This design was run with modified .lib files in place of the original ASAP7 PDK's. Gate delays, capacitances and power were changed (see the excerpt below), so these are not the results of the original ASAP7. The PDK's .lef, .gds and wire RC files are unchanged.

[src/rtl/adc_dac_pkg.sv]
// Shared definitions for the ADC deserializer and DAC serializer on this board.
package adc_dac_pkg;

  // Frame geometry common to both converters.
  localparam int DATA_BITS  = 12;
  localparam int FRAME_BITS = 16;

  // Receive-side FSM states.
  typedef enum logic [1:0] {
    IDLE,
    SHIFT,
    QUIET
  } rx_state_t;

endpackage

[src/rtl/sclk_gen.sv]
// SCLK divider: while run is high, each SCLK period is CLK_DIV Clk cycles low
// followed by CLK_DIV cycles high. The first cycle of a run keeps SCLK high,
// and SCLK is held high whenever run is low.
module sclk_gen #(
  parameter int CLK_DIV = 4
) (
  input  logic Clk,
  input  logic Rst,
  input  logic run,
  output logic SCLK,
  output logic rise_stb,
  output logic fall_stb,
  output logic bit_end_stb
);

  localparam int CW = $clog2(2 * CLK_DIV);

  logic [CW-1:0] cnt_q, cnt_d;
  logic          sclk_q, sclk_d;

  // Strobes decode the divider phase. The falling edge starts a bit, the
  // rising edge is the sampling point, and bit_end marks the last cycle.
  always_comb begin
    // NOTE: every output of this block gets a value before any branch, so no latch is inferred.
    rise_stb    = run && (cnt_q == CW'(CLK_DIV));
    fall_stb    = run && (cnt_q == '0);
    bit_end_stb = run && (cnt_q == CW'(2 * CLK_DIV - 1));
    cnt_d       = '0;
    sclk_d      = 1'b1;
    if (run) begin
      cnt_d  = bit_end_stb ? '0 : cnt_q + 1'b1;
      sclk_d = sclk_q;
      if (fall_stb) begin
        sclk_d = 1'b0;
      end else if (rise_stb) begin
        sclk_d = 1'b1;
      end
    end
  end

  // Divider counter and registered SCLK.
  always_ff @(posedge Clk) begin
    // NOTE: non-blocking assignments let every register sample the pre-edge values.
    if (Rst) begin
      cnt_q  <= '0;
      sclk_q <= 1'b1;
    end else begin
      cnt_q  <= cnt_d;
      sclk_q <= sclk_d;
    end
  end

  assign SCLK = sclk_q;

endmodule

[src/rtl/adc_deserializer.sv]
// SPI-style read master for a 12-bit serial ADC. Runs back-to-back frames
// while En is high and presents each result with a one-cycle VALID strobe.
module adc_deserializer #(
  parameter int CLK_DIV      = 4,
  parameter int FRAME_BITS   = adc_dac_pkg::FRAME_BITS,
  parameter int DATA_BITS    = adc_dac_pkg::DATA_BITS,
  parameter int QUIET_CYCLES = 8
) (
  input  logic                 Clk,
  input  logic                 Rst,
  input  logic                 En,
  input  logic                 SDATA,
  output logic                 SCLK,
  output logic                 CSn,
  output logic [DATA_BITS-1:0] DATAOUT,
  output logic                 VALID,
  output logic                 FRAME_ERR
);

  import adc_dac_pkg::*;

  // bit counter holds the number of SCLK periods begun, 0..FRAME_BITS.
  localparam int BW = $clog2(FRAME_BITS + 1);
  localparam int QW = (QUIET_CYCLES > 1) ? $clog2(QUIET_CYCLES) : 1;

  rx_state_t             state_q, state_d;
  logic [BW-1:0]         bit_q, bit_d;
  logic [FRAME_BITS-1:0] shreg_q, shreg_d;
  logic [QW-1:0]         quiet_q, quiet_d;
  logic                  csn_q, csn_d;
  logic [DATA_BITS-1:0]  dout_q, dout_d;
  logic                  valid_q, valid_d;
  logic                  ferr_q, ferr_d;

  logic run;
  logic rise_stb;
  logic fall_stb;
  logic bit_end_stb;

  assign run = (state_q == SHIFT);

  sclk_gen #(
    .CLK_DIV(CLK_DIV)
  ) u_sclk_gen (
    .Clk        (Clk),
    .Rst        (Rst),
    .run        (run),
    .SCLK       (SCLK),
    .rise_stb   (rise_stb),
    .fall_stb   (fall_stb),
    .bit_end_stb(bit_end_stb)
  );

  // Next-state logic: frame sequencing, bit capture and result latching.
  always_comb begin
    state_d = state_q;
    bit_d   = bit_q;
    shreg_d = shreg_q;
    quiet_d = quiet_q;
    csn_d   = csn_q;
    dout_d  = dout_q;
    ferr_d  = ferr_q;
    valid_d = 1'b0;

    unique case (state_q)
      IDLE: begin
        csn_d = 1'b1;
        if (En) begin
          state_d = SHIFT;
          csn_d   = 1'b0;
          bit_d   = '0;
          shreg_d = '0;
        end
      end

      SHIFT: begin
        if (fall_stb) begin
          bit_d = bit_q + 1'b1;
        end
        // SDATA is stable here: the ADC last changed it at the previous fall.
        if (rise_stb) begin
          shreg_d = {shreg_q[FRAME_BITS-2:0], SDATA};
        end
        if (bit_end_stb && (bit_q == BW'(FRAME_BITS))) begin
          state_d = QUIET;
          csn_d   = 1'b1;
          valid_d = 1'b1;
          dout_d  = shreg_q[DATA_BITS-1:0];
          ferr_d  = |shreg_q[FRAME_BITS-1:DATA_BITS];
          quiet_d = '0;
        end
      end

      QUIET: begin
        if (quiet_q == QW'(QUIET_CYCLES - 1)) begin
          if (En) begin
            state_d = SHIFT;
            csn_d   = 1'b0;
            bit_d   = '0;
            shreg_d = '0;
          end else begin
            state_d = IDLE;
          end
        end else begin
          quiet_d = quiet_q + 1'b1;
        end
      end

      default: begin
        state_d = IDLE;
        csn_d   = 1'b1;
      end
    endcase
  end

  // State and output registers; reset aborts any frame in progress.
  always_ff @(posedge Clk) begin
    if (Rst) begin
      state_q <= IDLE;
      bit_q   <= '0;
      // NOTE: the shift register is cleared too, so an aborted frame leaves no stale bits behind.
      shreg_q <= '0;
      quiet_q <= '0;
      csn_q   <= 1'b1;
      dout_q  <= '0;
      valid_q <= 1'b0;
      ferr_q  <= 1'b0;
    end else begin
      state_q <= state_d;
      bit_q   <= bit_d;
      shreg_q <= shreg_d;
      quiet_q <= quiet_d;
      csn_q   <= csn_d;
      dout_q  <= dout_d;
      valid_q <= valid_d;
      ferr_q  <= ferr_d;
    end
  end

  assign CSn       = csn_q;
  assign DATAOUT   = dout_q;
  assign VALID     = valid_q;
  assign FRAME_ERR = ferr_q;

endmodule

[config.mk]
export PLATFORM = asap7
export DESIGN_NAME = adc_deserializer
export DESIGN_NICKNAME = d
export VERILOG_FILES = /design/src/rtl/adc_dac_pkg.sv /design/src/rtl/sclk_gen.sv /design/src/rtl/adc_deserializer.sv
export SDC_FILE = /design/constraint.sdc
export NUM_CORES = 1
export LEC_CHECK = 0
export BC_NLDM_LIB_FILES = /design/modified/asap7sc7p5t_AO_RVT_FF_nldm_211120.lib /design/modified/asap7sc7p5t_INVBUF_RVT_FF_nldm_220122.lib /design/modified/asap7sc7p5t_OA_RVT_FF_nldm_211120.lib /design/modified/asap7sc7p5t_SIMPLE_RVT_FF_nldm_211120.lib /design/modified/asap7sc7p5t_SEQ_RVT_FF_nldm_220123.lib
export BUFFER_PORTS_ARGS = -buffer_cell BUFx3_ASAP7_75t_R
export CAP_MARGIN = 25
export CORE_MARGIN = 1.5
export CORE_UTILIZATION = 54
export CORNER = BC
export DETAILED_ROUTE_END_ITERATION = 10
export PLACE_DENSITY = 0.78
export RECOVER_POWER = 50
export SYNTH_ARGS = -nofsm -noshare
export SYNTH_HDL_FRONTEND = slang
export SYNTH_SLANG_ARGS = --single-unit
[constraint.sdc]
# times in ps, capacitances in fF
create_clock -name Clk -period 218 [get_ports Clk]
set_input_delay 43.6 -clock Clk [delete_from_list [all_inputs] [get_ports Clk]]
set_output_delay 43.6 -clock Clk [all_outputs]
set_load 2 [all_outputs]
[asap7_excerpts/config.mk]
# From asap7/config.mk (excerpt)
# A value set with ?= is a default, which the design's own settings replace.
export DONT_USE_CELLS          = *x1p*_ASAP7* *xp*_ASAP7*
export DONT_USE_CELLS          += SDF* ICG*
export IO_PLACER_H             ?= M4
export IO_PLACER_V             ?= M5
export MIN_ROUTING_LAYER       ?= M2
export MIN_CLK_ROUTING_LAYER   ?= M4
export MAX_ROUTING_LAYER       ?= M7
[asap7_excerpts/tech.lef]
# From asap7/lef/asap7_tech_1x_201209.lef (excerpt)
LAYER M2
  TYPE ROUTING ;
  DIRECTION HORIZONTAL ;
  WIDTH 0.018 ;
  PITCH 0.045 0.036 ;
END M2
LAYER M3
  TYPE ROUTING ;
  DIRECTION VERTICAL ;
  PITCH 0.036 ;
  WIDTH 0.018 ;
END M3
LAYER M4
  TYPE ROUTING ;
  DIRECTION HORIZONTAL ;
  PITCH 0.048 ;
  WIDTH 0.024 ;
END M4
LAYER M5
  TYPE ROUTING ;
  DIRECTION VERTICAL ;
  PITCH 0.048 ;
  WIDTH 0.024 ;
END M5
LAYER M6
  TYPE ROUTING ;
  DIRECTION HORIZONTAL ;
  PITCH 0.064 ;
  WIDTH 0.032 ;
END M6
LAYER M7
  TYPE ROUTING ;
  DIRECTION VERTICAL ;
  PITCH 0.064 ;
  WIDTH 0.032 ;
  TYPE ROUTING ;
  DIRECTION VERTICAL ;
END M7
# From asap7/lef/asap7sc7p5t_28_R_1x_220121a.lef (excerpt)
SITE asap7sc7p5t
  CLASS CORE ;
  SIZE 0.054 BY 0.270 ;
END asap7sc7p5t
[asap7_excerpts/setRC.tcl]
# From asap7/setRC.tcl (excerpt)
# kohm/um and fF/um, for estimates until the routed wires are extracted.
set_layer_rc -layer M2 -resistance 4.62311E-02 -capacitance 1.84542E-01
set_layer_rc -layer M3 -resistance 3.63251E-02 -capacitance 1.53955E-01
set_layer_rc -layer M4 -resistance 2.03083E-02 -capacitance 1.89434E-01
set_layer_rc -layer M5 -resistance 1.93005E-02 -capacitance 1.71593E-01
set_layer_rc -layer M6 -resistance 1.18619E-02 -capacitance 1.76146E-01
set_layer_rc -layer M7 -resistance 1.25311E-02 -capacitance 1.47030E-01
set_wire_rc -signal -resistance 3.23151E-02 -capacitance 1.73323E-01
set_wire_rc -clock -resistance 5.13971E-02 -capacitance 1.44549E-01
[asap7_excerpts/modified/cells.lib]
/* modified .lib (not the original values) */
/* An excerpt, not the whole library; the values are the modified ones that the flow read. Cells:
   for some kinds of gate, the type with the most instances after synthesis of the first run. Some
   cells of the worst setup path after layout of the first run are included. Delay tables are given
   for some arcs of that path, cut to the rows and columns near its slews and loads. Of an arc's
   conditions, only those that set its delay on the path are kept. The other tables are samples, cut
   to their first index points. Units and nominal conditions, the same in each file, are given once.
   Everything else is left out. */
/* /design/modified/asap7sc7p5t_AO_RVT_FF_nldm_211120.lib (modified) */
library (asap7sc7p5t_AO_RVT_FF_nldm_211120) {
  delay_model : table_lookup;
  capacitive_load_unit (1,ff);
  leakage_power_unit : "1pW";
  time_unit : "1ps";
  voltage_unit : "1V";
  input_threshold_pct_fall : 50;
  input_threshold_pct_rise : 50;
  nom_voltage : 0.77;
  output_threshold_pct_fall : 50;
  output_threshold_pct_rise : 50;
  slew_lower_threshold_pct_fall : 10;
  slew_lower_threshold_pct_rise : 10;
  slew_upper_threshold_pct_fall : 90;
  slew_upper_threshold_pct_rise : 90;
  lu_table_template (delay_template_7x7_x1) {
    variable_1 : input_net_transition;
    variable_2 : total_output_net_capacitance;
  }
  cell (AO21x1_ASAP7_75t_R) {
    area : 0.08748;
    pin (Y) {
      direction : output;
      function : "(A1 * A2) + (B)";
      timing () {
        related_pin : "A1";
        timing_sense : positive_unate;
        timing_type : combinational;
        cell_rise (delay_template_7x7_x1) {
          index_1 ("5, 10, 20");
          index_2 ("0.72, 1.44");
          values ( \
            "16.7355, 19.8228", \
            "17.9271, 21.0195", \
            "19.9001, 23.049" \
          );
        }
      }
    }
    pin (A1) {
      direction : input;
      capacitance : 0.651008;
    }
    pin (A2) {
      direction : input;
      capacitance : 0.665882;
    }
    pin (B) {
      direction : input;
      capacitance : 0.666186;
    }
  }
  cell (AO21x2_ASAP7_75t_R) {
    area : 0.10206;
    leakage_power () {
      value : 159.197;
    }
    pin (Y) {
      direction : output;
      function : "(A1 * A2) + (B)";
    }
    pin (A1) {
      direction : input;
      capacitance : 0.650617;
    }
    pin (A2) {
      direction : input;
      capacitance : 0.667336;
    }
    pin (B) {
      direction : input;
      capacitance : 0.667602;
    }
  }
  cell (AOI21x1_ASAP7_75t_R) {
    area : 0.11664;
    pin (Y) {
      direction : output;
      function : "(!A1 * !B) + (!A2 * !B)";
      timing () {
        related_pin : "B";
        timing_sense : negative_unate;
        timing_type : combinational;
        when : "(A1 * !A2)";
        cell_rise (delay_template_7x7_x1) {
          index_1 ("5, 10, 20");
          index_2 ("2.88, 5.76, 11.52");
          values ( \
            "17.9914, 27.9742, 47.8659", \
            "19.9905, 30.0223, 49.9066", \
            "24.3192, 34.3962, 54.1609" \
          );
        }
      }
    }
    pin (A1) {
      direction : input;
      capacitance : 1.30178;
    }
    pin (A2) {
      direction : input;
      capacitance : 1.14426;
    }
    pin (B) {
      direction : input;
      capacitance : 1.3037;
    }
  }
}
/* /design/modified/asap7sc7p5t_INVBUF_RVT_FF_nldm_220122.lib (modified) */
library (asap7sc7p5t_INVBUF_RVT_FF_nldm_211120) {
  lu_table_template (delay_template_7x7_x1) {
    variable_1 : input_net_transition;
    variable_2 : total_output_net_capacitance;
  }
  cell (BUFx6f_ASAP7_75t_R) {
    area : 0.1458;
    leakage_power () {
      value : 273.977;
    }
    pin (Y) {
      direction : output;
      function : "A";
      timing () {
        related_pin : "A";
        timing_sense : positive_unate;
        timing_type : combinational;
        cell_fall (delay_template_7x7_x1) {
          index_1 ("20, 40, 80");
          index_2 ("5.76, 11.52");
          values ( \
            "25.4994, 29.3209", \
            "31.8519, 35.8507", \
            "40.796, 45.0965" \
          );
        }
      }
    }
    pin (A) {
      direction : input;
      capacitance : 1.31983;
    }
  }
  cell (INVx1_ASAP7_75t_R) {
    area : 0.04374;
    leakage_power () {
      value : 34.247;
    }
    pin (Y) {
      direction : output;
      function : "!A";
      timing () {
        related_pin : "A";
        timing_sense : negative_unate;
        timing_type : combinational;
        cell_rise (delay_template_7x7_x1) {
          index_1 ("5, 10, 20");
          index_2 ("0.72, 1.44");
          values ( \
            "7.72209, 10.6583", \
            "9.9196, 13.1586", \
            "13.0295, 17.3319" \
          );
        }
      }
    }
    pin (A) {
      direction : input;
      capacitance : 0.840971;
    }
  }
}
/* /design/modified/asap7sc7p5t_OA_RVT_FF_nldm_211120.lib (modified) */
library (asap7sc7p5t_OA_RVT_FF_nldm_211120) {
  lu_table_template (delay_template_7x7_x1) {
    variable_1 : input_net_transition;
    variable_2 : total_output_net_capacitance;
  }
  power_lut_template (power_template_7x7_x1) {
    variable_1 : input_transition_time;
    variable_2 : total_output_net_capacitance;
  }
  cell (OA211x2_ASAP7_75t_R) {
    area : 0.11664;
    leakage_power () {
      value : 199.963;
    }
    pin (Y) {
      direction : output;
      function : "(A1 * B * C) + (A2 * B * C)";
      timing () {
        related_pin : "A1";
        timing_sense : positive_unate;
        timing_type : combinational;
        cell_rise (delay_template_7x7_x1) {
          index_1 ("5, 10, 20");
          index_2 ("1.44, 2.88, 5.76");
          values ( \
            "18.391, 21.1313, 25.6572", \
            "19.7398, 22.3891, 26.9368", \
            "22.3365, 25.0502, 29.5807" \
          );
        }
      }
      internal_power () {
        related_pin : "C";
        when : "(!A1 * A2 * B)";
        rise_power (power_template_7x7_x1) {
          index_1 ("5, 10, 20");
          index_2 ("1.44, 2.88, 5.76");
          values ( \
            "0.282989, 0.290387, 0.301773", \
            "0.280365, 0.287512, 0.298997", \
            "0.277107, 0.283146, 0.286668" \
          );
        }
      }
    }
    pin (A1) {
      direction : input;
      capacitance : 0.633164;
    }
    pin (A2) {
      direction : input;
      capacitance : 0.66739;
    }
    pin (B) {
      direction : input;
      capacitance : 0.51131;
    }
    pin (C) {
      direction : input;
      capacitance : 0.523295;
    }
  }
}
/* /design/modified/asap7sc7p5t_SIMPLE_RVT_FF_nldm_211120.lib (modified) */
library (asap7sc7p5t_SIMPLE_RVT_FF_nldm_250407) {
  lu_table_template (delay_template_7x7) {
    variable_1 : input_net_transition;
    variable_2 : total_output_net_capacitance;
  }
  power_lut_template (power_template_7x7) {
    variable_1 : input_transition_time;
    variable_2 : total_output_net_capacitance;
  }
  cell (AND4x1_ASAP7_75t_R) {
    area : 0.10206;
    cell_leakage_power : 95.5329;
    leakage_power () {
      value : 95.5329;
    }
    pin (Y) {
      direction : output;
      function : "(A * B * C * D)";
      timing () {
        related_pin : "A";
        timing_sense : positive_unate;
        timing_type : combinational;
        cell_rise (delay_template_7x7) {
          index_1 ("5, 10, 20");
          index_2 ("0.72, 1.44, 2.88");
          values ( \
            "25.506, 29.3723, 35.8624", \
            "27.0571, 30.9217, 37.3956", \
            "30.5294, 34.3764, 40.8307" \
          );
        }
      }
    }
    pin (A) {
      direction : input;
      capacitance : 0.591831;
    }
    pin (B) {
      direction : input;
      capacitance : 0.552473;
    }
    pin (C) {
      direction : input;
      capacitance : 0.5509;
    }
    pin (D) {
      direction : input;
      capacitance : 0.56705;
    }
  }
  cell (NAND2x1_ASAP7_75t_R) {
    area : 0.08748;
    cell_leakage_power : 107.344;
    leakage_power () {
      value : 107.344;
    }
    pin (Y) {
      direction : output;
      function : "(!A) + (!B)";
      timing () {
        related_pin : "A";
        timing_sense : negative_unate;
        timing_type : combinational;
        cell_rise (delay_template_7x7) {
          index_1 ("5, 10, 20");
          index_2 ("0.72, 1.44");
          values ( \
            "7.59984, 9.56206", \
            "9.2061, 11.18", \
            "12.0484, 14.3971" \
          );
        }
      }
    }
    pin (A) {
      direction : input;
      capacitance : 0.992662;
    }
    pin (B) {
      direction : input;
      capacitance : 0.994106;
    }
  }
  cell (NOR2x1_ASAP7_75t_R) {
    area : 0.08748;
    cell_leakage_power : 46.3316;
    leakage_power () {
      value : 46.3316;
    }
    pin (Y) {
      direction : output;
      function : "(!A * !B)";
      timing () {
        related_pin : "A";
        timing_sense : negative_unate;
        timing_type : combinational;
        cell_rise (delay_template_7x7) {
          index_1 ("5, 10");
          index_2 ("0.72, 1.44, 2.88");
          values ( \
            "9.33562, 11.9348, 17.0185", \
            "11.0125, 13.6947, 18.8038" \
          );
        }
      }
      internal_power () {
        related_pin : "B";
        rise_power (power_template_7x7) {
          index_1 ("5, 10");
          index_2 ("0.72, 1.44");
          values ( \
            "0.693505, 0.709532", \
            "0.675686, 0.688977" \
          );
        }
      }
    }
    pin (A) {
      direction : input;
      capacitance : 0.958707;
    }
    pin (B) {
      direction : input;
      capacitance : 0.971687;
    }
  }
  cell (OR3x1_ASAP7_75t_R) {
    area : 0.08748;
    cell_leakage_power : 90.2803;
    leakage_power () {
      value : 90.2803;
    }
    pin (Y) {
      direction : output;
      function : "(A) + (B) + (C)";
      timing () {
        related_pin : "A";
        timing_sense : positive_unate;
        timing_type : combinational;
        cell_rise (delay_template_7x7) {
          index_1 ("5, 10, 20");
          index_2 ("0.72, 1.44, 2.88");
          values ( \
            "9.88567, 11.9454, 15.8061", \
            "11.2783, 13.3406, 17.2088", \
            "13.1805, 15.2725, 19.1936" \
          );
        }
      }
    }
    pin (A) {
      direction : input;
      capacitance : 0.699454;
    }
    pin (B) {
      direction : input;
      capacitance : 0.65611;
    }
    pin (C) {
      direction : input;
      capacitance : 0.691507;
    }
  }
  cell (XNOR2x2_ASAP7_75t_R) {
    area : 0.16038;
    cell_leakage_power : 293.293;
    leakage_power () {
      value : 293.293;
    }
    pin (Y) {
      direction : output;
      function : "(A * B) + (!A * !B)";
      timing () {
        related_pin : "A";
        timing_sense : non_unate;
        timing_type : combinational;
        cell_rise (delay_template_7x7) {
          index_1 ("5, 10");
          index_2 ("1.44, 2.88");
          values ( \
            "34.8353, 38.6445", \
            "36.7764, 40.5947" \
          );
        }
      }
    }
    pin (A) {
      direction : input;
      capacitance : 1.17964;
    }
    pin (B) {
      direction : input;
      capacitance : 1.10563;
    }
  }
}
/* /design/modified/asap7sc7p5t_SEQ_RVT_FF_nldm_220123.lib (modified) */
library (asap7sc7p5t_SEQ_RVT_FF_nldm_220123) {
  lu_table_template (delay_template_7x7) {
    variable_1 : input_net_transition;
    variable_2 : total_output_net_capacitance;
  }
  power_lut_template (passive_power_template_7x1) {
    variable_1 : input_transition_time;
  }
  cell (DFFHQNx1_ASAP7_75t_R) {
    area : 0.2916;
    leakage_power () {
      value : 149.191;
    }
    pin (QN) {
      direction : output;
      function : "IQN";
    }
    pin (CLK) {
      direction : input;
      capacitance : 0.621192;
      internal_power () {
        when : "(!D * !QN)";
        fall_power (passive_power_template_7x1) {
          index_1 ("5, 10");
          values ( \
            "0.532855, 0.528554" \
          );
        }
      }
    }
    pin (D) {
      direction : input;
      capacitance : 0.739406;
    }
    ff (IQN,IQNN) {
      clocked_on : "CLK";
      next_state : "!D";
    }
  }
  cell (DFFHQNx2_ASAP7_75t_R) {
    area : 0.30618;
    pin (QN) {
      direction : output;
      function : "IQN";
      timing () {
        related_pin : "CLK";
        timing_sense : non_unate;
        timing_type : rising_edge;
        cell_fall (delay_template_7x7) {
          index_1 ("40, 80");
          index_2 ("2.88, 5.76, 11.52");
          values ( \
            "63.1895, 71.0777, 82.923", \
            "69.4517, 77.3513, 89.1821" \
          );
        }
      }
    }
    pin (CLK) {
      direction : input;
      capacitance : 0.621131;
    }
    pin (D) {
      direction : input;
      capacitance : 0.739648;
    }
    ff (IQN,IQNN) {
      clocked_on : "CLK";
      next_state : "!D";
    }
  }
}
# results with the modified .lib
# [Word-level counts from Yosys, hierarchy flattened]
# Cells that the tools add are included.
[totals] regBits=45 input_bits=4 output_inout_bits=16 word_cells=69
[classes] n_addsub=3 n_eq_ne=13 mux=24 n_bitwise=1 reduce_logical=18
[op_table] op="$mux W16" n=3
[op_table] op="$pmux W16 S3" n=1
[op_table] op="$mux W5" n=3
[op_table] op="$pmux W5 S3" n=1
[op_table] op="$reduce_and A3 Y1" n=5
[op_table] op="$ne A2 B2 Y1 const B" n=7
[op_table] op="$eq A3 B3 Y1 const B" n=3
[op_table] op="$mux W1" n=8
[op_table] op="$add A3 B1 Y3 const B" n=2
[op_table] op="$mux W2" n=3
[op_table] op="$mux W3" n=2
[op_table] op="$pmux W2 S3" n=1
[op_table] op="$pmux W3 S2" n=1
[op_table] op="$add A5 B1 Y5 const B" n=1
[op_table] op="$eq A5 B5 Y1 const B" n=1
[op_table] op="$logic_and A1 B1 Y1" n=4
[op_table] op="$reduce_bool A2 Y1" n=2
[op_table] op="$reduce_or A4 Y1" n=1
[op_table] op="$logic_not A3 Y1" n=1
[op_table] op="$pmux W1 S3" n=1
[op_table] op="$reduce_bool A3 Y1" n=1
[op_table] op="$reduce_or A3 Y1" n=1
[op_table] op="$eq A2 B1 Y1 const B" n=1
[op_table] op="$eq A2 B2 Y1 const B" n=1
[op_table] op="4 further kinds" n=4

# [Depth between registers and ports, before layout]
# Gate-level depths: netlist of the first run.
[depth] word_depth=5 mapped_depth=6

# [Modules after synthesis]
# From an unflattened synthesis of the first run, not the netlist that was laid out.
[hier_totals] hier_cells=235 area_unflattened_um2=29.889
[by_module_without_submodules] mod="adc_deserializer" instances=1 cells_each=214 area_per_inst_um2=26.900
[by_module_without_submodules] mod="sclk_gen" instances=1 cells_each=21 area_per_inst_um2=2.989

# [Worst setup path after synthesis of the first run]
# No wires, ideal clock.
[synth_path] path_kind="register to register" from="register u_sclk_gen.cnt_q[0]" to="register dout_q[0] (netlist: DATAOUT[0])" setup_ps=18.4 arrival_time_ps=201.6 required_time_ps=199.6 setup_slack_ps=-2.0 stages_incl_launch_ff=7 path_cell_list="DFFHQNx1 OR2x2 OR5x1 BUFx6f NOR2x2 BUFx6f OA211x2"
[synth_between] elab_chain_cells=4
[synth_lines] element="from (decl)" line="sclk_gen.sv:18" text="logic [CW-1:0] cnt_q, cnt_d;"
[synth_lines] element="from (signal assigned)" line="sclk_gen.sv:48" text="cnt_q <= cnt_d;"
[synth_lines] element="$eq A3 B3 Y1" line="sclk_gen.sv:27" text="bit_end_stb = run && (cnt_q == CW'(2 * CLK_DIV - 1));"
[synth_lines] element="$logic_and A1 B1 Y1" line="sclk_gen.sv:27"
[synth_lines] element="$logic_and A1 B1 Y1" line="adc_deserializer.sv:84" text="if (bit_end_stb && (bit_q == BW'(FRAME_BITS))) begin"
[synth_lines] element="$reduce_and A2 Y1 (no line)"
[synth_lines] element="to (signal assigned)" line="adc_deserializer.sv:134" text="dout_q <= dout_d;"
[synth_lines] element="to (decl)" line="adc_deserializer.sv:31" text="logic [DATA_BITS-1:0] dout_q, dout_d;"
# No other way between the ends.
# A chain may end at the register's enable or synchronous reset.

# [Worst setup path after layout of the first run]
[layout_path] from="register state_q[1]" to="register bit_q[3]"
[layout_between] elab_chain_cells=4 elab_cells_between_ends=9 cone_classes="eq/ne (4); mux (1); reduce/logical (4)"
[layout_lines] element="from (decl)" line="adc_deserializer.sv:26" text="rx_state_t state_q, state_d;"
[layout_lines] element="from (signal assigned)" line="adc_deserializer.sv:129" text="state_q <= state_d;"
[layout_lines] element="$eq A2 B1 Y1" line="adc_deserializer.sv:40, adc_deserializer.sv:65"
[layout_lines] element="$logic_and A1 B1 Y1" line="sclk_gen.sv:26" text="fall_stb = run && (cnt_q == '0);"
[layout_lines] element="$ne A2 B2 Y1 (no line)"
[layout_lines] element="$reduce_and A3 Y1 (no line)"
[layout_lines] element="to (signal assigned)" line="adc_deserializer.sv:130" text="bit_q <= bit_d;"
[layout_lines] element="to (decl)" line="adc_deserializer.sv:27" text="logic [BW-1:0] bit_q, bit_d;"
# Several ways; a longest one is shown, not always the timed one.

# [The excerpt's cells in the synthesized netlist of the first run]
[synth_cell_usage] cell="DFFHQNx1" n=45 area_um2=13.122
[synth_cell_usage] cell="INVx1" n=33 area_um2=1.443
[synth_cell_usage] cell="NOR2x1" n=22 area_um2=1.925
[synth_cell_usage] cell="OA211x2" n=17 area_um2=1.983
[synth_cell_usage] cell="AND4x1" n=17 area_um2=1.735
[synth_cell_usage] cell="AO21x2" n=13 area_um2=1.327
[synth_cell_usage] cell="AO21x1" n=11 area_um2=0.962
[synth_cell_usage] cell="OR3x1" n=10 area_um2=0.875
[synth_cell_usage] cell="BUFx6f" n=8 area_um2=1.166
[synth_cell_usage] cell="NAND2x1" n=5 area_um2=0.437
[synth_cell_usage] cell="XNOR2x2" n=1 area_um2=0.160
[synth_cell_usage] cell="AOI21x1" n=1 area_um2=0.117
[synth_cell_usage] cell="other types (24)" n=60 area_um2=6.823
[synth_cell_usage] cell="total" n=243 area_um2=32.076

# [Worst setup path after layout of the first run, arc by arc]
# Loads are pin plus wire capacitance. Wire resistance can move a delay away from a plain table lookup.
[layout_launch] path_kind="register to register" launch_clk_at_ps=64.2
[layout_arcs] cell="DFFHQNx2" arc="CLK to QN" edge_in_out="rise to fall" wire_delay_in_ps=0.0 in_slew_ps=53.8 fanout=4 load_fF=7.06 arc_delay_ps=75.7 t_out_ps=139.9
[layout_arcs] cell="BUFx6f" arc="A to Y" edge_in_out="fall to fall" wire_delay_in_ps=0.4 in_slew_ps=39.7 fanout=8 load_fF=7.96 arc_delay_ps=32.9 t_out_ps=173.2
[layout_arcs] cell="AOI21x1" arc="B to Y" edge_in_out="fall to rise" wire_delay_in_ps=0.9 in_slew_ps=16.9 fanout=3 load_fF=2.91 arc_delay_ps=23.0 t_out_ps=197.1
[layout_arcs] cell="BUFx3" arc="A to Y" edge_in_out="rise to rise" wire_delay_in_ps=0.2 in_slew_ps=35.4 fanout=3 load_fF=2.25 arc_delay_ps=27.5 t_out_ps=224.9
[layout_arcs] cell="AO221x1" arc="C to Y" edge_in_out="rise to rise" wire_delay_in_ps=0.3 in_slew_ps=12.3 fanout=1 load_fF=0.78 arc_delay_ps=21.6 t_out_ps=246.8
[layout_arcs] cell="AO21x1" arc="A1 to Y" edge_in_out="rise to rise" wire_delay_in_ps=0.1 in_slew_ps=13.7 fanout=1 load_fF=0.81 arc_delay_ps=19.1 t_out_ps=265.9
[layout_path_end] arrival_time_ps=265.9 required_time_ps=268.2 setup_slack_ps=2.2

# results with the modified .lib
==> results of run 1 <==
registers in the layout, summed over array words and instances (netlist names):
register          cells
CSn                   1
DATAOUT              12
FRAME_ERR             1
VALID                 1
bit_q                 5
quiet_q               3
shreg_q              16
state_q               2
u_sclk_gen.SCLK       1
u_sclk_gen.cnt_q      3
worst register-to-register path, delay by kind of cell, from the launching register on:
family	cells	stage delay, ps
flip-flops	1	76
buffers and inverters	2	61
AO/OA/AOI/OAI	3	65
final timing paths:
kind	endpoint	cells past startpoint	slack, ps
setup / recovery	bit_q[3]	5	2
hold / removal	quiet_q[2]	3	8
setup reg to reg	bit_q[3]	5	2
hold reg to reg	FRAME_ERR	2	60
synth_stat cells:
library cell and count:
NAND2x1 5, DFFHQNx1 45, OA21x2 6, AND5x1 4, INVx1 33, BUFx6f 8
NOR2x1 22, OR5x1 1, OAI21x1 4, INVx5 1, OA31x2 1, INVx2 2
AO21x1 11, NOR3x2 1, BUFx2 5, OR3x1 10, OR3x2 3, AND4x2 1
AO32x1 1, AND4x1 17, XNOR2x2 1, OA211x2 17, BUFx3 2, OR3x4 2
OR4x1 3, AOI211x1 3, BUFx12f 1, OR2x2 3, NOR2x2 1, AOI21x1 1
XOR2x2 1, AO21x2 13, AO221x1 3, AND2x2 5, AND3x1 5, BUFx5 1
repair_timing:
item,in CTS,in global routing
cloned,1,3
hold buffers,1,0
resized for setup,3,2
setup endpoints to repair,19,20
pin swaps,0,2
hold endpoints to repair,2,0
per-stage QoR:
step | cell area [µm²] | utilization | worst slack (ps)
floorplan | 32.1 | - | 0.570
global placement | 35.7 | 0.616 | -3.27
detailed placement | 35.7 | 0.616 | -6.90
CTS | 36.6 | 0.632 | -3.61
global route | 37.0 | 0.638 | -0.383
finish | 37.0 | 0.638 | 2.24
cell type report:
type                            count  area (µm²)  share of cell area
Clock buffer                        5       0.365             0.00986
Clock inverter                      3       0.292             0.00789
Inverter                           36        1.66              0.0450
Multi-Input combinational cell    149        15.7               0.425
Sequential cell                    45        13.1               0.355
Tap cell                           56        1.63              0.0442
Timing Repair Buffer               44        4.18               0.113
per-layer routing:
| layer | share of wire | wire [µm] | vias to the layer above | GRT usage |
|---|---|---|---|---|
| M6 | 0 | 0 | 0 | 0 |
| M2 | 0.42 | 235 | 1202 | 0.144 |
| M1 | - | - | 924 | - |
| M7 | 0 | 0 | - | 0 |
| M5 | 0.011 | 6 | 0 | 0.0123 |
| M4 | 0.073 | 41 | 14 | 0.0183 |
| M3 | 0.49 | 276 | 104 | 0.110 |
kinds of logic (layout without fill, tap and decap cells):
logic type / after synthesis / in the layout
XOR/XNOR: 2 / 2
AND/OR/NAND/NOR: 83 / 85
buffers and inverters: 53 / 88
flip-flops: 45 / 45
AO/OA/AOI/OAI: 60 / 62
power groups by stage:
| stage | clock network [mW] | registers (mW) | logic (mW) |
|---|---|---|---|
| floorplan | 0 | 0.241 | 0.0459 |
| global placement | 0 | 0.240 | 0.0558 |
| detailed placement | 0 | 0.240 | 0.0558 |
| CTS | 0.180 | 0.234 | 0.0568 |
| global route | 0.189 | 0.234 | 0.0616 |
| finish | 0.179 | 0.234 | 0.0592 |
==> qor.csv, run 1 <==
stage,metric,value,unit
status,status,finished clean,
synth,post-synthesis cell count,243,
power_and_ir_drop,Comb power frac,0.125,
routing,DR vias,2244,
routing,WL/cell,1.65,µm
die,height of the die,10.7,µm
timing,Final TNS setup,0,ps
die,die width,10.7,µm
power_and_ir_drop,leakage power,31.3,nW
final_layout,layout cell share with drive strength beyond 1,0.404,
cts,total clock sinks,45,
cts,clock latency on the worst-skew pair,64,ps
final_layout,Finished Layout Cells,338,
synth,post-synth net total,247,
placement,final RePlAce weighted congestion,0.523,
cts,Post-CTS Setup Bufs,0,
hold_path,HP Start,Rst,
synth,Mean Syn Cell Area,0.132,µm²
final_layout,Fill cells,307,
worst_setup_path,crit start category,flop,
timing,Final Max Tran Viols,0,
synth,post-synth top area share,0.409,
placement,IO buf count,19,
power_and_ir_drop,Net Switching,0.171,mW
worst_setup_path,Top delay family on crit path,flip-flops,
timing,Fmax achieved,4.63,GHz
synth,Area contributors post-synth,"DFFHQNx1 41%, OA211x2 6.2%, NOR2x1 6.0%",
final_layout,Layout Nets,285,
cts,maximum clock path buffer count,2,
routing,Via density,6.64,
timing,WHS,8.50,ps
power_and_ir_drop,Sw Ratio,0.361,
timing,clk_skew,6.75,ps
timing,count of final setup violators,0,
worst_setup_path,Worst EP required,268,ps
routing,DR iter-0 viols,79,
timing,Worst-Margin Slew,57.4,ps
final_layout,antenna fix cells,0,
die,DIE AREA,115,µm²
worst_setup_path,crit-path max cell delay,76,ps
cts,Root Buffer Master,BUFx2,
cts,clk slew on worst S/H paths,54,ps
routing,DRC errors left,0,
synth,Mapped Area,32.1,µm²
grt,first-pass GRT wire length,877,µm
worst_setup_path,crit path from,state_q[1],
die,io pins,20,
power_and_ir_drop,clock power share,0.379,
worst_setup_path,"Max FO, Critical Path",8,
worst_setup_path,crit path capture type,flop,
timing,Tmin final,216,ps
grt,largest net degree at the start of global routing,26,
synth,Yosys top cell by area,DFFHQNx1,
timing,Final Hold Viols,0,
timing,max_slew headroom,0.821,
synth,yosys warns,1,
worst_setup_path,RR Startpoint,state_q[1],
synth,"FF+latch count, synth",45,
die,Placeable Area,58.0,µm²
worst_setup_path,worst path bufs/invs,2,
die,Initial Util,0.553,
final_layout,"commonest cells after routing, fill and taps aside","44 x DFFHQNx1, 37 x BUFx3, 33 x INVx1",
hold_path,Hold WC Path Type,in -> reg,
timing,final period utilization,0.990,
routing,DRT antenna net count,0,
worst_setup_path,worst path cell trace,BUFx6f -> AOI21x1 -> BUFx3 -> AO221x1 -> AO21x1,
power_and_ir_drop,Worst IR Drop VDD,3.96,mV
worst_setup_path,Slowest cell on crit path,DFFHQNx2,
power_and_ir_drop,Power Density,12800,mW/mm²
power_and_ir_drop,sequential share of power,0.495,
power_and_ir_drop,Final Power,0.472,mW
placement,hpwl dp,390,µm
grt,vias in the first global route,2015,
final_layout,"most common cell after layout, fill and taps aside",DFFHQNx1,
grt,Tot GR Track Use,0.0586,
cts,H-tree level count,2,
synth,Compound-Gate Fraction of Synth Area,0.211,
cts,CTS Buf Count,5,
synth,post-synthesis xor/xnor area fraction,0.0100,
timing,unrepaired setup endpoints after global routing,true,
synth,synth unique cells,36,
die,Rows,28,
worst_setup_path,kind of critical path,reg -> reg,
cts,CTS tree,done,
routing,Pre-antenna DRT Iters,2,
final_layout,area grow syn2layout,15.3,%
flow_run,maxcap violations,0,
synth,fraction of the mapped netlist area in simple logic gates,0.253,
worst_setup_path,crit path DAT,266,ps
synth,"Seq/Total Area, Yosys",0.409,
routing,DRT Wirelength,559,µm
placement,dpl cells,325,
synth,largest family of logic cells by synthesized area,simple AND/OR/NAND/NOR gates,
power_and_ir_drop,Internal,0.301,mW
synth,post-synthesis adder-cell area fraction,0,
grt,Overflow after GRT,0,
Power figures use the tool's default switching activity.
==> inputs of run 2 (changes only) <==
CORE_ASPECT_RATIO = 0.9   (was default)
# results with the modified .lib
==> qor.csv, run 2 (synthesis gave the netlist of run 1 again) <==
stage,metric,value,unit
die,io pins,20,
cts,total clock sinks,45,
final_layout,post-layout util,0.657,
final_layout,post-route cell area,37.3,µm²
timing,Final Max Tran Viols,0,
power_and_ir_drop,leakage power,31.9,nW
grt,Overflow after GRT,0,
power_and_ir_drop,Net Switching,0.174,mW
power_and_ir_drop,Internal,0.303,mW
worst_setup_path,crit start category,flop,
grt,largest net degree at the start of global routing,26,
power_and_ir_drop,Sw Ratio,0.365,
final_layout,"most common cell after layout, fill and taps aside",DFFHQNx1,
routing,WL/cell,1.67,µm
routing,Pre-antenna DRT Iters,4,
cts,maximum clock path buffer count,2,
timing,Fmax achieved,4.60,GHz
status,status,finished clean,
worst_setup_path,worst reg2reg setup slack,0.5,ps
final_layout,antenna fix cells,0,
worst_setup_path,"Max FO, Critical Path",6,
flow_run,maxcap violations,0,
timing,unrepaired setup endpoints after global routing,true,
power_and_ir_drop,Final Power,0.478,mW
timing,count of final setup violators,0,
final_layout,"commonest cells after routing, fill and taps aside","44 x DFFHQNx1, 36 x BUFx3, 33 x INVx1",
worst_setup_path,Worst EP required,269,ps
grt,Tot GR Track Use,0.0559,
cts,CTS Buf Count,5,
timing,max_slew headroom,0.822,
power_and_ir_drop,Worst IR Drop VDD,3.74,mV
die,die width,11.1,µm
cts,clk slew on worst S/H paths,57,ps
final_layout,area grow syn2layout,16.4,%
timing,Final Hold Viols,0,
cts,clock latency on the worst-skew pair,65,ps
timing,final period utilization,0.998,
routing,DRC errors left,0,
routing,DRT antenna net count,0,
routing,DRT Wirelength,562,µm
final_layout,Top reg by flops,shreg_q,
placement,IO buf count,19,
timing,clk_skew,7.70,ps
final_layout,layout cell share with drive strength beyond 1,0.414,
routing,DR vias,2255,
grt,vias in the first global route,1894,
power_and_ir_drop,Comb power frac,0.126,
placement,final RePlAce weighted congestion,0.524,
placement,hpwl dp,378,µm
grt,first-pass GRT wire length,861,µm
die,height of the die,10.3,µm
placement,placed cell area,35.4,µm²
worst_setup_path,kind of critical path,reg -> reg,
final_layout,max reg flops,16,
timing,Tmin final,217,ps
final_layout,Layout Nets,288,
die,DIE AREA,115,µm²
cts,CTS tree,done,
power_and_ir_drop,Power Density,12800,mW/mm²
power_and_ir_drop,sequential share of power,0.490,
routing,Via density,6.69,
worst_setup_path,crit path DAT,268,ps
routing,DR iter-0 viols,87,
die,Initial Util,0.564,
final_layout,Finished Layout Cells,337,
timing,Worst-Margin Slew,57.1,ps
cts,H-tree level count,2,
cts,Root Buffer Master,BUFx2,
power_and_ir_drop,clock power share,0.385,
placement,dpl cells,321,
hold_path,Hold WC Path Type,in -> reg,
die,Rows,26,
worst_setup_path,crit path capture type,flop,
die,Placeable Area,56.9,µm²
-- run 2: changes by cell type in the layout (fill, tap and decap cells not counted) --
cell,previous run,this run
BUFx2,6,10
INVx5,3,2
BUFx6f,6,5
AND2x6,0,1
BUFx4f,0,1
CKINVDCx5p33,0,1
OR3x1,11,10
BUFx3,37,36
-- run 2: worst max-delay path: stages (launching register included) --
cell and delay (ps):
DFFHQNx2 78, BUFx4f 33, AOI21x1 21, BUFx3 27
AO221x1 22, AO21x1 20
-- run 2: layout make-up --
| cell class | instances | area [µm²] |
|---|---|---|
| timing repair buffer | 47 | 4.36 |
| sequential | 45 | 13.1 |
| clock buffer | 5 | 0.365 |
| inverter | 36 | 1.66 |
| tap | 52 | 1.52 |
| multi-input combinational | 149 | 15.8 |
| fill | 303 | 19.5 |
| clock inverter | 3 | 0.510 |
-- run 2: what timing repair did --
item | 4_1_cts | 5_1_grt
setup buffers | 0 | 3
hold buffers | 1 | 0
cloned | 1 | 3
endpoints found under the hold margin | 2 | 0
setup endpoints to repair | 31 | 31
pin swaps | 0 | 2
gates resized for setup | 3 | 6
-- run 2: through the flow --
| step | setup TNS, ps | worst slack [ps] | hold slack [ps] |
|---|---|---|---|
| 2_1_floorplan | 0 | 0.570 | 55.3 |
| 3_3_place_gp | -8.93 | -3.86 | 57.2 |
| 3_5_place_dp | -25.3 | -4.66 | 58.2 |
| 4_1_cts | -13.5 | -6.12 | 7.59 |
| 5_1_grt | -9.66 | -2.43 | 5.77 |
| 6_report | 0 | 0.503 | 8.74 |
-- run 2: power groups by stage --
stage / combinational [mW] / clock, mW / sequential (mW)
after floorplan: 0.0459 / 0 / 0.241
after global placement: 0.0538 / 0 / 0.240
after detailed placement: 0.0539 / 0 / 0.240
after CTS: 0.0550 / 0.185 / 0.234
after global routing: 0.0625 / 0.193 / 0.235
final: 0.0600 / 0.184 / 0.234
-- run 2: per-layer routing --
layer	wire length, µm	vias up	track usage
M4	39	11	0.0151
M7	0	-	0
M2	259	1202	0.149
M6	0	0	0
M3	255	113	0.0940
M1	-	929	-
M5	8	0	0.0142
-- run 2: worst paths after layout --
path,startpoint,to,cells after the start
worst max-delay path,state_q[1],bit_q[2],5
worst min-delay path,En,state_q[0],3
worst max register to register,state_q[1],bit_q[2],5
worst min register to register,u_sclk_gen.SCLK,u_sclk_gen.SCLK,2
==> inputs of run 3 (changes only) <==
clock period = 192 ps   (was 218 ps; I/O delays follow)
# results with the modified .lib
==> qor.csv, run 3 (synthesis gave the netlist of run 1 again) <==
stage,metric,value,unit
final_layout,max reg flops,16,
placement,final RePlAce weighted congestion,0.518,
routing,DRT Wirelength,692,µm
routing,Via density,6.84,
power_and_ir_drop,Final Power,0.554,mW
worst_setup_path,kind of critical path,reg -> reg,
power_and_ir_drop,Net Switching,0.201,mW
die,Initial Util,0.564,
grt,Tot GR Track Use,0.0717,
power_and_ir_drop,Power Density,13200,mW/mm²
power_and_ir_drop,Comb power frac,0.149,
cts,clock latency on the worst-skew pair,66,ps
die,die width,11.1,µm
final_layout,"commonest cells after routing, fill and taps aside","75 x BUFx3, 42 x DFFHQNx1, 30 x INVx1",
worst_setup_path,"Max FO, Critical Path",6,
final_layout,footprint of the multi-input gates,16.4,µm²
worst_setup_path,crit path DAT,269,ps
worst_setup_path,crit-path max cell delay,77,ps
cts,H-tree level count,2,
timing,Final Max Tran Viols,0,
final_layout,layout cell share with drive strength beyond 1,0.514,
die,io pins,20,
timing,Final Hold Viols,0,
routing,routed wl M4,64,µm
power_and_ir_drop,clock power share,0.369,
routing,WL M2,277,µm
timing,Worst-Margin Slew,57.6,ps
routing,DR vias,2606,
cts,CTS Buf Count,5,
routing,WL/cell,1.82,µm
grt,Overflow after GRT,0,
routing,DR iter-0 viols,82,
worst_setup_path,R2R depth,4,
timing,clk_skew,7.15,ps
status,status,finished with violations,
power_and_ir_drop,Sw Ratio,0.363,
worst_setup_path,Reg-to-Reg End,bit_q[2],
worst_setup_path,Worst EP required,243,ps
cts,Root Buffer Master,BUFx2,
routing,DRT antenna net count,0,
routing,DRC errors left,0,
cts,total clock sinks,45,
routing,Pre-antenna DRT Iters,3,
status,failing checks,negative setup slack,
final_layout,area grow syn2layout,30.5,%
power_and_ir_drop,sequential share of power,0.482,
timing,final period utilization,1.14,
timing,Fmax achieved,4.59,GHz
grt,vias in the first global route,2353,
final_layout,sequential cell area,13.2,µm²
final_layout,"most common cell after layout, fill and taps aside",BUFx3,
die,Rows,26,
cts,CTS tree,done,
power_and_ir_drop,Worst IR Drop VDD,4.23,mV
power_and_ir_drop,leakage power,38.5,nW
worst_setup_path,RR Startpoint,state_q[0],
routing,M3 wire length,338,µm
worst_setup_path,Top delay family on crit path,simple AND/OR/NAND/NOR gates,
hold_path,WHS Endpoint,state_q[0],
hold_path,HP Start,En,
worst_setup_path,crit path capture type,flop,
placement,IO buf count,19,
timing,max_slew headroom,0.820,
grt,first-pass GRT wire length,1100,µm
final_layout,Layout Nets,332,
timing,Final TNS setup,-809,ps
power_and_ir_drop,Internal,0.353,mW
die,DIE AREA,115,µm²
hold_path,hold path cells,3,
timing,Tmin final,218,ps
worst_setup_path,worst reg2reg setup slack,-26,ps
cts,clk slew on worst S/H paths,53,ps
worst_setup_path,worst path cell trace,INVx3 -> AND5x2 -> AND5x1 -> AO21x1,
worst_setup_path,crit start category,flop,
timing,post-route worst setup slack,-26.1,ps
worst_setup_path,Slowest cell on crit path,DFFHQNx2,
grt,largest net degree at the start of global routing,26,
flow_run,maxcap violations,0,
placement,pre-CTS setup slack,-31.4,ps
timing,unrepaired setup endpoints after global routing,true,
final_layout,Fill cells,247,
hold_path,Hold WC Path Type,in -> reg,
placement,hpwl dp,408,µm
die,height of the die,10.3,µm
cts,maximum clock path buffer count,2,
die,Placeable Area,56.9,µm²
final_layout,antenna fix cells,0,
timing,count of final setup violators,60,
worst_setup_path,worst path bufs/invs,1,
final_layout,Top reg by flops,shreg_q,
==> run 3: cell types whose count changed in the layout (fill, tap and decap cells not counted), moves of 3 or more <==
| cell | before | now |
|---|---|---|
| BUFx3 | 36 | 75 |
| BUFx6f | 5 | 12 |
| BUFx2 | 10 | 5 |
| INVx1 | 33 | 30 |
==> run 3: through the flow <==
step / util / cell area, µm² / cells / hold WS (ps)
floorplan: - / 32.3 / 243 / 54.2
global placement: 0.651 / 37.0 / 337 / 56.1
detailed placement: 0.651 / 37.0 / 337 / 56.9
CTS: 0.715 / 40.6 / 371 / 3.83
global route: 0.736 / 41.9 / 381 / 2.92
finish: 0.736 / 41.9 / 381 / 6.25
==> run 3: power by group through the flow <==
| stage | clock network (mW) | logic [mW] | registers, mW |
|---|---|---|---|
| floorplan | 0 | 0.0548 | 0.274 |
| global placement | 0 | 0.0672 | 0.273 |
| detailed placement | 0 | 0.0676 | 0.273 |
| CTS | 0.206 | 0.0763 | 0.267 |
| global route | 0.214 | 0.0848 | 0.268 |
| finish | 0.204 | 0.0823 | 0.267 |
==> run 3: worst max-delay path by stage <==
stage                           from         end  slack [ps]  cells after the start
after CTS                 state_q[0]    bit_q[2]         -21                      4
after detailed placement  state_q[0]  DATAOUT[4]         -31                      4
final                     state_q[0]    bit_q[2]         -26                      4
after floorplan             bit_q[0]  DATAOUT[0]         -25                      6
after global routing      state_q[0]    bit_q[2]         -28                      4
after global placement    state_q[0]  DATAOUT[4]         -27                      4
==> run 3: layout make-up <==
class / count / area share
clock buffers: 5 / 0.00871
clock inverters: 3 / 0.00697
inverters: 36 / 0.0411
multi-input cells: 152 / 0.391
flip-flops and latches: 45 / 0.315
well taps: 52 / 0.0362
repair buffers: 88 / 0.201
==> run 3: what timing repair did <==
| action | 4_1_cts | 5_1_grt |
|---|---|---|
| gates cloned | 7 | 1 |
| setup buffers | 19 | 9 |
| hold buffers | 0 | 0 |
| endpoints found under the setup margin | 59 | 61 |
| gates resized for setup | 16 | 5 |
| pin swaps | 10 | 10 |
==> run 3: worst reg2reg max path, delay by kind of cell, from the launching register on <==
| family | cells | stage delay, ps |
|---|---|---|
| simple gates | 2 | 85 |
| compound gates | 1 | 20 |
| buf+inv | 1 | 24 |
| flops | 1 | 77 |
==> run 3: layer usage <==
metal,vias to the layer above,track usage,share of wire
M5,0,0.0188,0.019
M1,1023,-,-
M3,166,0.139,0.49
M6,0,0,0
M7,-,0,0
M4,19,0.0154,0.092
M2,1398,0.173,0.40
